## src/rtl/layer5_argmax_ctrl_pkg.sv

```systemverilog
// Shared types and sizing for the layer-5 argmax controller and its MAC datapath.
package layer5_pkg;

  localparam int N_IN   = 64;
  localparam int N_CLS  = 10;
  localparam int DATA_W = 8;
  localparam int ACC_W  = 24;
  localparam int PROD_W = 2 * DATA_W;
  localparam int X_AW   = 6;
  localparam int W_AW   = 10;
  localparam int CLS_W  = 4;
  localparam int CNT_W  = 14;

  typedef enum logic [2:0] {
    ST_IDLE  = 3'd0,
    ST_RUN   = 3'd1,
    ST_DRAIN = 3'd2,
    ST_CMP   = 3'd3,
    ST_OUT   = 3'd4
  } state_t;

endpackage

```

## src/rtl/layer5_argmax_ctrl_if.sv

```systemverilog
// Read ports into the layer-4 activation buffer and the layer-5 weight ROM.
// Both memories return data one cycle after the strobe; there is no backpressure.
interface layer5_argmax_ctrl_if;
  import layer5_pkg::*;

  logic                     x_en;
  logic [X_AW-1:0]          x_addr;
  logic signed [DATA_W-1:0] x_data;
  logic                     w_en;
  logic [W_AW-1:0]          w_addr;
  logic signed [DATA_W-1:0] w_data;

  modport master (
    output x_en, x_addr, w_en, w_addr,
    input  x_data, w_data
  );

  modport slave (
    input  x_en, x_addr, w_en, w_addr,
    output x_data, w_data
  );
endinterface

```

## src/rtl/layer5_argmax_ctrl_mac_acc.sv

```systemverilog
// Signed 8x8 multiply feeding a 24-bit accumulator; 'first' restarts the sum
// with the current product instead of adding to the previous class's total.
module mac_acc
  import layer5_pkg::*;
(
  input  logic                     clk_i,
  input  logic                     rstn_i,
  input  logic                     en,
  input  logic                     first,
  input  logic signed [DATA_W-1:0] a,
  input  logic signed [DATA_W-1:0] b,
  output logic signed [ACC_W-1:0]  acc
);

  logic signed [PROD_W-1:0] prod;
  logic signed [ACC_W-1:0]  prod_ext;

  assign prod     = a * b;
  assign prod_ext = {{(ACC_W-PROD_W){prod[PROD_W-1]}}, prod};

  always_ff @(posedge clk_i or negedge rstn_i) begin
    if (!rstn_i) begin
      acc <= '0;
    end else if (en) begin
      acc <= first ? prod_ext : acc + prod_ext;
    end
  end

endmodule

```

## src/rtl/layer5_argmax_ctrl.sv

```systemverilog
// Layer-5 controller: computes 10 dot products of 64 terms each and reports
// the index and value of the largest (lowest index wins ties).
module layer5_argmax_ctrl
  import layer5_pkg::*;
#(
  parameter int N_IMG = 10000
) (
  input  logic                    clk_i,
  input  logic                    rstn_i,
  // start_i is a single-cycle pulse with no ready: it is taken only in IDLE and
  // silently dropped otherwise; valid_o is a single-cycle pulse with no ready.
  input  logic                    start_i,
  layer5_argmax_ctrl_if.master    mem,
  output logic                    busy_o,
  output logic                    valid_o,
  output logic [CLS_W-1:0]        class_o,
  output logic signed [ACC_W-1:0] score_o,
  output logic [CNT_W-1:0]        img_cnt_o,
  output logic                    all_done_o,
  output state_t                  dbg_state
);

  state_t                  state;
  logic [CLS_W-1:0]        k;
  logic [X_AW-1:0]         n;
  logic                    prod_vld;
  logic                    prod_first;
  logic signed [ACC_W-1:0] acc;
  logic signed [ACC_W-1:0] best;
  logic [CLS_W-1:0]        best_idx;

  assign dbg_state = state;

  mac_acc u_mac (
    .clk_i  (clk_i),
    .rstn_i (rstn_i),
    .en     (prod_vld),
    .first  (prod_first),
    .a      (mem.x_data),
    .b      (mem.w_data),
    .acc    (acc)
  );

  always_ff @(posedge clk_i or negedge rstn_i) begin
    if (!rstn_i) begin
      state      <= ST_IDLE;
      k          <= '0;
      n          <= '0;
      prod_vld   <= 1'b0;
      prod_first <= 1'b0;
      best       <= '0;
      best_idx   <= '0;
      mem.x_en   <= 1'b0;
      mem.x_addr <= '0;
      mem.w_en   <= 1'b0;
      mem.w_addr <= '0;
      busy_o     <= 1'b0;
      valid_o    <= 1'b0;
      class_o    <= '0;
      score_o    <= '0;
      img_cnt_o  <= '0;
      all_done_o <= 1'b0;
    end else begin
      valid_o    <= 1'b0;
      all_done_o <= 1'b0;
      // Memory data lands one cycle after the strobe, so the MAC enable trails it.
      prod_vld   <= mem.x_en;
      prod_first <= mem.x_en && (mem.x_addr == '0);

      case (state)
        ST_IDLE: begin
          busy_o <= start_i;
          if (start_i) begin
            state      <= ST_RUN;
            k          <= '0;
            n          <= '0;
            mem.x_en   <= 1'b1;
            mem.x_addr <= '0;
            mem.w_en   <= 1'b1;
            mem.w_addr <= '0;
          end
        end

        ST_RUN: begin
          if (n == X_AW'(N_IN - 1)) begin
            state    <= ST_DRAIN;
            mem.x_en <= 1'b0;
            mem.w_en <= 1'b0;
          end else begin
            n          <= n + 6'd1;
            mem.x_addr <= n + 6'd1;
            mem.w_addr <= {k, n + 6'd1};
          end
        end

        ST_DRAIN: state <= ST_CMP;

        ST_CMP: begin
          if (k == '0 || acc > best) begin
            best     <= acc;
            best_idx <= k;
          end
          if (k == CLS_W'(N_CLS - 1)) begin
            state <= ST_OUT;
          end else begin
            state      <= ST_RUN;
            k          <= k + 4'd1;
            n          <= '0;
            mem.x_en   <= 1'b1;
            mem.x_addr <= '0;
            mem.w_en   <= 1'b1;
            mem.w_addr <= {k + 4'd1, 6'd0};
          end
        end

        ST_OUT: begin
          // busy_o stays high through the valid_o cycle and drops in IDLE.
          state   <= ST_IDLE;
          k       <= '0;
          class_o <= best_idx;
          score_o <= best;
          valid_o <= 1'b1;
          if (({18'd0, img_cnt_o} + 32'd1) == 32'(N_IMG)) begin
            img_cnt_o  <= '0;
            all_done_o <= 1'b1;
          end else begin
            img_cnt_o <= img_cnt_o + 14'd1;
          end
        end

        default: state <= ST_IDLE;
      endcase
    end
  end

endmodule

```

## src/flat_wrapper.sv

```systemverilog
// flat-port wrapper written by rule: the top's interface ports become plain ports
module layer5_argmax_ctrl_flat import layer5_pkg::*;
#(
  parameter int N_IMG = 10000
)
  (clk_i, rstn_i, start_i, busy_o, valid_o, class_o, score_o, img_cnt_o, all_done_o, dbg_state, mem_x_en, mem_x_addr, mem_w_en, mem_w_addr, mem_x_data, mem_w_data);
  layer5_argmax_ctrl_if mem_i ();
  input  logic clk_i;
  input  logic rstn_i;
  input  logic start_i;
  output logic busy_o;
  output logic valid_o;
  output logic [CLS_W-1:0] class_o;
  output logic signed [ACC_W-1:0] score_o;
  output logic [CNT_W-1:0] img_cnt_o;
  output logic all_done_o;
  output state_t dbg_state;
  output wire logic [$bits(mem_i.x_en)-1:0] mem_x_en;
  output wire logic [$bits(mem_i.x_addr)-1:0] mem_x_addr;
  output wire logic [$bits(mem_i.w_en)-1:0] mem_w_en;
  output wire logic [$bits(mem_i.w_addr)-1:0] mem_w_addr;
  input wire logic [$bits(mem_i.x_data)-1:0] mem_x_data;
  input wire logic [$bits(mem_i.w_data)-1:0] mem_w_data;
  assign mem_x_en = mem_i.x_en;
  assign mem_x_addr = mem_i.x_addr;
  assign mem_w_en = mem_i.w_en;
  assign mem_w_addr = mem_i.w_addr;
  assign mem_i.x_data = mem_x_data;
  assign mem_i.w_data = mem_w_data;
  layer5_argmax_ctrl #(.N_IMG(N_IMG)) u_core (.clk_i(clk_i), .rstn_i(rstn_i), .start_i(start_i), .mem(mem_i), .busy_o(busy_o), .valid_o(valid_o), .class_o(class_o), .score_o(score_o), .img_cnt_o(img_cnt_o), .all_done_o(all_done_o), .dbg_state(dbg_state));
endmodule
```

## config.mk

```make
export PLATFORM = ihp-sg13g2
export DESIGN_NAME = layer5_argmax_ctrl_flat
export DESIGN_NICKNAME = d
export VERILOG_FILES = /design/src/rtl/layer5_argmax_ctrl_pkg.sv /design/src/rtl/layer5_argmax_ctrl_if.sv /design/src/rtl/layer5_argmax_ctrl_mac_acc.sv /design/src/rtl/layer5_argmax_ctrl.sv /design/src/flat_wrapper.sv
export SDC_FILE = /design/constraint.sdc
export NUM_CORES = 1
export LEC_CHECK = 0
export ABC_AREA = 0
export BUFFER_PORTS_ARGS = -buffer_cell sg13g2_buf_2
export CAP_MARGIN = 20
export CORE_ASPECT_RATIO = 1.1
export CORE_UTILIZATION = 40
export DETAILED_ROUTE_END_ITERATION = 10
export PLACE_DENSITY = 0.61
export SYNTH_ARGS = -nofsm -noshare
export SYNTH_HDL_FRONTEND = slang
export SYNTH_SLANG_ARGS = --single-unit
```

## constraint.sdc

```tcl
create_clock -name clk_i -period 8.3 [get_ports clk_i]
set_input_delay 0.415 -clock clk_i [delete_from_list [all_inputs] [get_ports clk_i]]
set_output_delay 0.415 -clock clk_i [all_outputs]
set_load 0.02 [all_outputs]
```

==> metrics.cfg, run 1 <==
[yosys]
ys_types=36
synth_warnings=1
synth.ff_latch_count=117
syn_nets=1436
avgSynthCellArea_um2=13.3
yosysSeqAreaShare_pct=30.4
netlist_instances=1417
syn-cell-area_mm2=0.0189

[timing]
fin_skew_ns=0.00515
tns_ns=0
timing.final.crit_share_pct=59.4
worst_slew_pin_slew_ns=0.507
final_max_slew_viol_count=0
drv_fanout=1
grt_setup_unrepaired=no
max_freq_mhz=203
maxSlewHeadroom_pct=79.8
finalHoldWorstSlack_ns=0.263
setup_violations=0
finalHoldViolCount=0
period_minus_slack_ns=4.93

[hold_path]
min_to=u_core.dbg_state[0]
min_path_cells=3
hold_path_class=in -> reg
hold_path_startpoint=start_i

[layout]
diodes=0
areaGrowthSynthToFinish_pct=9.85
final_cell_mix=nand2_1 (154), o21ai_1 (137), dfrbpq_1 (117)
num-nets-final=1551
final_layout_size_suffix_gt1_share_pct=9.47
fillers=2888
mostFrequentLayoutCell=nand2_1
area.sequential_mm2=0.00573
multi_input_area_mm2=0.0115

[drt]
vias=9598
first_iter_violations=516
drc=0
drt-total-wl_mm=34.3
wl_metal4_um=730
wl_metal3_mm=15.5
drt_pass1_iterations=4
wl_per_cell_um=22.3
wl_metal2_mm=18.1
ant_nets=0
via_per_inst=6.23

[clocking]
cts_setup_buffers=0
clk_pin_slew_ns=0.03
cts_htree_levels=5
clk_latency_ns=0.36
clockRootBuffer=buf_8
cts_made_buffers=49
cts.sinks=117
cts_buffer_depth=3
cts_resized=0
cts_tree=done
cts_hold_buf=0

[critical_path]
rr_worst_depth=25
cp-start-kind=primary input
worstReg2RegStart=u_core.u_mac.acc[0]
required_ns=8.54
cp_slowest_stage_delay_ns=0.41
startpoint=mem_w_data[2]
r2r_slack_ns=4.07
cp.arrival_ns=5.17
cp_max_fo=8
path_class=in -> reg
crit_top_cell=a221oi_1
r2r-end=u_core.u_mac.acc[18]
worst_path_max_delay_cell=o21ai_1
critPathCaptureType=flop

[placed_design]
post-dp-hpwl_mm=27.1
port-buffer-count=84
routabilityCongestion=0.488

[run_status]
violations=fanout limit
outcome=finished with violations

[grt]
grtUsageTotal_pct=7.08
grt_use_metal4_pct=0
grt_util_metal2_pct=17.2
antenna_found_initial=0
grt_max_degree=17
grt_pass1_wl_mm=55.9
grt.overflow.total=0
busiest_layer=Metal2
first_global_vias=9473
use_metal3_pct=11.6

[power_and_ir_drop]
vdd_drop_max_v=0.00240
p_leak_nw=1680
powerDensity_mw_per_mm2=117

[floorplanning]
row_count=59
ios=85
fp.dieH_um=263
tap_cells=0
start_util_pct=41.0
die-area_mm2=0.0636
die_w_um=242
design.core.area_mm2=0.0460

[flow_run]
cap_violations=0

==> registers in the layout, indices dropped and copies added (netlist names) <==
name               flops
u_core.u_mac.acc      24
u_core.mem.w_en        1
u_core.dbg_state       3
u_core.score_o        24
u_core.mem.x_addr      1
u_core.img_cnt_o      14
u_core.prod_first      1
u_core.k               4
u_core.mem.w_addr      9
u_core.class_o         4
u_core.best           24
u_core.prod_vld        1
u_core.all_done_o      1
u_core.best_idx        4
u_core.valid_o         1
u_core.busy_o          1
==> stage by stage <==
stage	power, mW	instances	utilization, %	cell area (µm²)	setup WS [ns]
floorplan	1.52	1417	-	18900	4.34
global placement	1.60	1481	41.6	19100	3.21
detailed placement	1.62	1481	41.6	19100	3.05
CTS	2.42	1541	45.0	20700	3.42
global route	2.55	1541	45.0	20700	2.97
finish	2.41	1541	45.0	20700	3.37
==> cell type report <==
class	instances	share of cell area (%)
multi-input combinational	1104	55.6
sequential	117	27.7
clock buffer	49	7.26
timing repair buffer	185	7.22
inverter	75	1.97
clock inverter	11	0.289
==> worst max path at each step <==
stage                           end  slack (ns)  cells after the start
2_1_floorplan  u_core.u_mac.acc[23]        4.34                     29
3_3_place_gp   u_core.u_mac.acc[18]        3.21                     27
3_5_place_dp   u_core.u_mac.acc[18]        3.05                     27
4_1_cts        u_core.u_mac.acc[18]        3.42                     27
5_1_grt        u_core.u_mac.acc[18]        2.97                     27
6_report       u_core.u_mac.acc[18]        3.37                     27
==> logic make-up after synthesis <==
group	after synthesis	synth area share (%)
and+or+nand+nor	558	25.7
AOI/OAI and AO/OA	338	18.1
buffers and inverters	196	8.54
xor gates and xnor gates	144	11.1
DFF	117	30.4
muxes	64	6.16
==> layer usage <==
layer   share of wire [%]  vias up
Metal1                  -     5164
Metal2                 53     4290
Metal3                 45      144
Metal4                2.1        0
Metal5                  0        -
==> cells in the mapped netlist <==
| cell | number | share of area (%) |
|---|---|---|
| nand2_1 | 154 | 5.9 |
| o21ai_1 | 137 | 6.6 |
| dfrbpq_1 | 117 | 30 |
| nor2_1 | 107 | 4.1 |
| a21oi_1 | 96 | 4.6 |
| xnor2_1 | 95 | 7.3 |
| buf_1 | 83 | 3.2 |
| inv_1 | 75 | 2.2 |
| mux2_1 | 64 | 6.2 |
| a22oi_1 | 50 | 2.9 |
| nand3_1 | 50 | 2.4 |
| xor2_1 | 49 | 3.8 |
| nand2b_1 | 47 | 2.3 |
| nor2b_1 | 33 | 1.6 |
| and2_1 | 30 | 1.4 |
| or2_1 | 29 | 1.4 |
| a21o_1 | 27 | 1.8 |
| a221oi_1 | 27 | 2.1 |
| nor3_1 | 26 | 1.3 |
| nand4_1 | 20 | 1.2 |
| nor4_1 | 14 | 0.81 |
| buf_2 | 13 | 0.63 |
| buf_8 | 13 | 1.6 |
| buf_4 | 12 | 0.92 |
| or3_1 | 12 | 0.81 |
| nand3b_1 | 9 | 0.61 |
| and3_1 | 8 | 0.54 |
| and4_1 | 5 | 0.38 |
| nand2_2 | 4 | 0.23 |
| nor2_2 | 2 | 0.12 |
| nor3_2 | 2 | 0.17 |
| nor4_2 | 2 | 0.23 |
| or4_1 | 2 | 0.15 |
| a21oi_2 | 1 | 0.077 |
| and3_2 | 1 | 0.067 |
| nand2b_2 | 1 | 0.077 |
==> critical path: cells and delay by family <==
kind	cells	cell delay (ns)
compound gates	14	2.58
xor+xnor	2	0.32
buf+inv	3	0.54
mux	1	0.16
simple gates	7	1.14
==> where the power goes <==
part           switching (mW)  internal, mW
sequential            0.00256         0.751
clock                   0.222         0.574
combinational           0.495         0.369
total                   0.719          1.69
(Power assumes the default switching activity.)
==> run 2: changes to the inputs <==
PLACE_DENSITY = 0.63   (was 0.61)
clock period = 4.02 ns   (was 8.3 ns; I/O delays follow)
==> run 2 against run 1 <==
The run still ends with fanout limit unresolved. Design area rose by 3.9%. Flip-flop and latch count unchanged. Cell count is 6.2% higher. Global-route usage increased by 0.17 points. Die area did not move. Routed wire length is 2.4% higher. Clock skew up 0.018 ns. Via count rose by 3.4%. Worst setup slack lost 3.1 ns. Sequential share of layout area is 1.0 points lower. Sequential power rose by 110%. Non-clock buffer count rose by 95. Critical path type unchanged. Critical endpoint is now u_core.u_mac.acc[22]. Largest cell class unchanged. Largest power group unchanged. Highest routed layer is now Metal5.
==> metrics.cfg, run 2 (same netlist as run 1, synthesis figures left out) <==
[run_status]
outcome=finished with violations
violations=fanout limit

[placed_design]
routabilityCongestion=0.486  ; -0.35%
port-buffer-count=84  ; unchanged
place_inst=1567  ; +5.8%
post-dp-hpwl_mm=27.8  ; +2.7%

[clocking]
cts_htree_levels=5  ; unchanged
clk_latency_ns=0.37  ; about the same
cts_buffer_depth=3  ; unchanged
clk_pin_slew_ns=0.02  ; about the same
clockRootBuffer=buf_8
cts_hold_buf=0  ; unchanged
cts_tree=done
cts.sinks=117  ; unchanged
cts_made_buffers=49  ; unchanged

[power_and_ir_drop]
switching_share_pct=29.8  ; -0.031 points
intPower_mw=3.65  ; +120%
switching_power_mw=1.55  ; +120%
powerDensity_mw_per_mm2=242  ; +110%
p_clk_share_pct=31.7  ; -1.3 points
power.share.sequential_pct=29.9  ; -1.3 points
combPwrFrac_pct=38.4  ; +2.6 points
p_leak_nw=1650  ; -1.7%
power_mw=5.20  ; +120%
vdd_drop_max_v=0.00828  ; +240%

[grt]
grtUsageTotal_pct=7.26  ; +0.17 points
grt_pass1_wl_mm=57.3  ; +2.5%
first_global_vias=9794  ; +3.4%
grt_max_degree=17  ; unchanged
antenna_found_initial=0  ; unchanged
grt.overflow.total=0  ; unchanged

[timing]
drv_fanout=1  ; unchanged
max_freq_mhz=268
fin_skew_ns=0.0231  ; +0.0180 ns
finalHoldWorstSlack_ns=0.0694  ; -0.194 ns
timing.final.crit_share_pct=92.7
period_minus_slack_ns=3.72
tns_ns=0  ; unchanged
final_max_slew_viol_count=0  ; unchanged
worst_slew_pin_slew_ns=0.385  ; -0.122 ns
maxSlewHeadroom_pct=84.7  ; +4.9 points
setup_violations=0  ; unchanged
grt_setup_unrepaired=no
finalHoldViolCount=0  ; unchanged

[drt]
ant_nets=0  ; unchanged
drc=0  ; unchanged
drt_pass1_iterations=5  ; +1
drt-total-wl_mm=35.1  ; +2.4%
via_per_inst=6.07  ; -2.6%
wl_per_cell_um=21.5  ; -3.6%
first_iter_violations=467  ; -9.5%
vias=9928  ; +3.4%

[critical_path]
cp-start-kind=primary input
critPathCaptureType=flop
path_class=in -> reg
crit_top_cell=xnor2_1
cp_max_fo=8  ; unchanged
cp.arrival_ns=3.96  ; -1.21 ns
worst_path_max_delay_cell=a221oi_1
cp_slowest_stage_delay_ns=0.21  ; -0.20 ns
r2r_slack_ns=0.46  ; -3.61 ns
required_ns=4.25  ; -4.29 ns

[layout]
multi_input_area_mm2=0.0115  ; unchanged
reg.largest.list=u_core.best x24, u_core.score_o x24, u_core.u_mac.acc x24
final_layout_size_suffix_gt1_share_pct=10.3  ; +0.79 points
num-nets-final=1646  ; +6.1%
area.sequential_mm2=0.00573  ; unchanged
final_cell_mix=buf_1 (174), nand2_1 (154), o21ai_1 (137)
fillers=2798  ; -3.1%
diodes=0  ; unchanged
utilization_pct=46.8  ; +1.8 points
stdcell_count=1636  ; +6.2%
areaGrowthSynthToFinish_pct=14.1
mostFrequentLayoutCell=buf_1

[floorplanning]
die_w_um=242  ; unchanged
fp.dieH_um=263  ; unchanged
start_util_pct=41.0  ; unchanged
row_count=59  ; unchanged
tap_cells=0  ; unchanged
ios=85  ; unchanged
design.core.area_mm2=0.0460  ; unchanged
die-area_mm2=0.0636  ; unchanged

[hold_path]
hold_path_class=in -> reg

[flow_run]
cap_violations=0  ; unchanged

[run 2: timing repair]
action | 4_1_cts | 5_1_grt
resized for setup | 0 | 4
setup endpoints to repair | 0 | 8
setup buffers | 0 | 9
[run 2: power by group through the flow]
| stage | registers [mW] | logic (mW) | clock network, mW |
|---|---|---|---|
| floorplan | 1.56 | 1.58 | 0 |
| global placement | 1.57 | 1.92 | 0 |
| detailed placement | 1.57 | 1.97 | 0 |
| CTS | 1.55 | 1.98 | 1.66 |
| global route | 1.56 | 2.22 | 1.73 |
| finish | 1.56 | 2.00 | 1.65 |
[run 2: through the flow]
step | worst slack, ns | cell area, µm²
floorplan | 0.273 | 18900
global placement | -0.0325 | 19900
detailed placement | -0.103 | 19900
CTS | 0.285 | 21400
global route | 0.00304 | 21500
finish | 0.295 | 21500
[run 2: worst paths after layout]
check,from,to,cells past startpoint
setup / recovery,mem_w_data[3],u_core.u_mac.acc[22],29
hold / removal,start_i,u_core.busy_o,2
setup reg to reg,u_core.u_mac.acc[1],u_core.u_mac.acc[20],26
hold reg to reg,u_core.mem.w_en,u_core.prod_vld,0
max in group asynchronous,rstn_i,u_core.mem.w_addr[4],5
min in group asynchronous,rstn_i,u_core.score_o[17],1
[run 2: per-layer routing]
metal   vias up  wire length (µm)  GRT usage, %
Metal1     5343                 -             -
Metal2     4363             18100          17.4
Metal3      217             15600          11.7
Metal4        5              1370         0.478
Metal5        -                11             0
[run 2: layout make-up]
cell class                 count  share of cell area [%]
inverter                      75                    1.90
multi-input combinational   1104                    53.5
clock inverter                11                   0.278
clock buffer                  49                    6.99
timing repair buffer         280                    10.7
sequential                   117                    26.6
[run 2: worst max-delay path, delay by kind of cell]
kind,cells,cell delay [ns]
buffers and inverters,5,0.50
muxes,1,0.18
AOI/OAI and AO/OA,11,1.36
xor gates and xnor gates,7,1.02
and+or+nand+nor,5,0.67
==> run 3: changes to the inputs <==
CORE_UTILIZATION = 34   (was 40)
PLACE_DENSITY = 0.56   (was 0.63)
==> run 3 against run 2 <==
The flow still finishes with violations (fanout limit). Routed wire length is 4.9% higher. Register-to-register slack got worse by 0.07 ns. Critical path depth is the same. Maximum frequency fell by 0.29%. Design area is 1.1% higher. Combinational power up 5%. Clock skew is 0.013 ns lower. Critical path type unchanged. Largest cell class unchanged. Global-route usage fell by 0.72 points. Flip-flop and latch count is the same. Die area grew 15%. Clock-buffer cell count stayed put. Cell count rose by 1.9%.
==> metrics.cfg, run 3 (same netlist as run 1, synthesis figures left out) <==
[run_status]
outcome=finished with violations
violations=fanout limit

[floorplanning]
fp.dieH_um=282  ; +7.3%
die-area_mm2=0.0732  ; +15%
tap_cells=0  ; unchanged
ios=85  ; unchanged
start_util_pct=34.8  ; -6.2 points
design.core.area_mm2=0.0542  ; +18%
die_w_um=260  ; +7.2%
row_count=64  ; +8.5%

[critical_path]
worstReg2RegStart=u_core.u_mac.acc[0]
cp.arrival_ns=3.98  ; +0.02 ns
cp_max_fo=8  ; unchanged
rr_worst_depth=26  ; unchanged
path_class=in -> reg
r2r-end=u_core.u_mac.acc[23]
cp_top_family=compound AO/OA/AOI/OAI gates
startpoint=mem_x_data[0]
required_ns=4.26  ; about the same
cp_slowest_stage_delay_ns=0.29  ; +0.08 ns
critPathCaptureType=flop
crit_buf_inv=5  ; unchanged
cp-start-kind=primary input
r2r_slack_ns=0.39  ; -0.07 ns
worst_path_max_delay_cell=a221oi_1

[drt]
vias=10100  ; +1.4%
wl_metal4_um=721  ; -47%
drt_pass1_iterations=4  ; -1
wl_per_cell_um=22.1  ; +2.9%
ant_nets=0  ; unchanged
wl_metal3_mm=16.5  ; +6.0%
drc=0  ; unchanged
drt-total-wl_mm=36.8  ; +4.9%
via_per_inst=6.04  ; -0.47%
wl_metal2_mm=19.6  ; +7.9%
first_iter_violations=484  ; +3.6%

[timing]
drv_fanout=1  ; unchanged
timing.final.crit_share_pct=92.9  ; +0.27 points
worst_slew_pin_slew_ns=0.448  ; +0.0636 ns
finalHoldViolCount=0  ; unchanged
maxSlewHeadroom_pct=82.1  ; -2.5 points
final_max_slew_viol_count=0  ; unchanged
setup_violations=0  ; unchanged
fin_skew_ns=0.00970  ; -0.0134 ns
max_freq_mhz=268  ; -0.29%
period_minus_slack_ns=3.74  ; +0.0108 ns

[layout]
num-nets-final=1677  ; +1.9%
area.sequential_mm2=0.00573  ; unchanged
final_layout_size_suffix_gt1_share_pct=10.3  ; -0.011 points
final_cell_mix=buf_1 (203), nand2_1 (154), o21ai_1 (137)
diodes=0  ; unchanged
multi_input_area_mm2=0.0115  ; unchanged
reg.largest.list=u_core.best x24, u_core.score_o x24, u_core.u_mac.acc x24
finalInstanceArea_mm2=0.0218  ; +1.1%
stdcell_count=1667  ; +1.9%
areaGrowthSynthToFinish_pct=15.4
mostFrequentLayoutCell=buf_1
fillers=3491  ; +25%

[grt]
grt_pass1_wl_mm=59.4  ; +3.6%
grtUsageTotal_pct=6.53  ; -0.72 points
grt_max_degree=17  ; unchanged
antenna_found_initial=0  ; unchanged
grt.overflow.total=0  ; unchanged
first_global_vias=9918  ; +1.3%

[placed_design]
place_inst=1602  ; +2.2%
port-buffer-count=84  ; unchanged
placed_area_mm2=0.0202  ; +1.4%
post-dp-hpwl_mm=29.5  ; +6.0%
routabilityCongestion=0.492  ; +1.0%

[power_and_ir_drop]
powerDensity_mw_per_mm2=244  ; +0.80%
p_leak_nw=2130  ; +29%
vdd_drop_max_v=0.0168  ; +100%

[clocking]
clockRootBuffer=buf_8
clk_latency_ns=0.37  ; about the same
cts.sinks=117  ; unchanged
cts_hold_buf=0  ; unchanged
clk_pin_slew_ns=0.03  ; about the same
cts_buffer_depth=3  ; unchanged
cts_made_buffers=49  ; unchanged
cts_tree=done
cts_htree_levels=5  ; unchanged

[flow_run]
cap_violations=0  ; unchanged

[hold_path]
hold_path_class=in -> reg
min_to=u_core.dbg_state[0]
hold_path_startpoint=start_i
min_path_cells=3  ; +1

==> run 3: worst max-delay path by stage <==
stage	end	slack (ns)	cells past startpoint
after floorplan	u_core.u_mac.acc[23]	0.27	29
after global placement	u_core.u_mac.acc[20]	-0.03	30
after detailed placement	u_core.u_mac.acc[17]	-0.08	30
after CTS	u_core.u_mac.acc[17]	0.31	30
after global routing	u_core.u_mac.acc[20]	-0.02	29
final	u_core.u_mac.acc[23]	0.28	29
==> run 3: power breakdown <==
part | switching, mW | total (mW) | internal (mW)
sequential | 0.00553 | 1.56 | 1.55
combinational | 1.11 | 2.10 | 0.991
clock | 0.464 | 1.65 | 1.18
total | 1.58 | 5.31 | 3.73
==> run 3: what timing repair did <==
action / 4_1_cts / 5_1_grt
setup buffers: 0 / 5
setup endpoints to repair: 0 / 7
resized for setup: 0 / 1
==> run 3: metrics by stage <==
step	hold slack (ns)	TNS, ns	setup slack [ns]	total power, mW	util, %
2_1_floorplan	0.276	0	0.273	3.14	-
3_3_place_gp	0.257	-0.0269	-0.0253	3.61	37.2
3_5_place_dp	0.261	-0.460	-0.0800	3.65	37.2
4_1_cts	0.0309	0	0.313	5.31	40.1
5_1_grt	0.0287	-0.0377	-0.0181	5.61	40.1
6_report	0.0537	0	0.284	5.31	40.1
==> run 3: worst register-to-register path, stage by stage, from the launching register on <==
cell	delay, ns
dfrbpq_1	0.20
a21oi_1	0.09
nor2b_1	0.04
a221oi_1	0.29
a21o_1	0.20
nand4_1	0.14
a22oi_1	0.14
o21ai_1	0.11
a21o_1	0.15
a22oi_1	0.11
a221oi_1	0.12
or3_1	0.17
a221oi_1	0.13
or2_1	0.14
a21oi_2	0.07
or3_1	0.16
and2_1	0.09
o21ai_1	0.11
nand3_1	0.15
a21oi_1	0.11
o21ai_1	0.10
buf_8	0.11
buf_8	0.08
nor4_2	0.16
nand2b_2	0.07
or4_1	0.19
a22oi_1	0.07
==> run 3: cell type report <==
cell class	count	share of cell area (%)
sequential	117	26.3
multi-input combinational	1104	52.9
clock buffer	49	6.91
inverter	75	1.88
clock inverter	11	0.275
timing repair buffer	311	11.7
==> run 3: layer usage <==
layer,up-vias,track usage [%],share of wire (%)
Metal1,5414,-,-
Metal2,4506,16.1,53
Metal3,149,10.5,45
Metal4,0,0.0646,2.0
Metal5,-,0,0
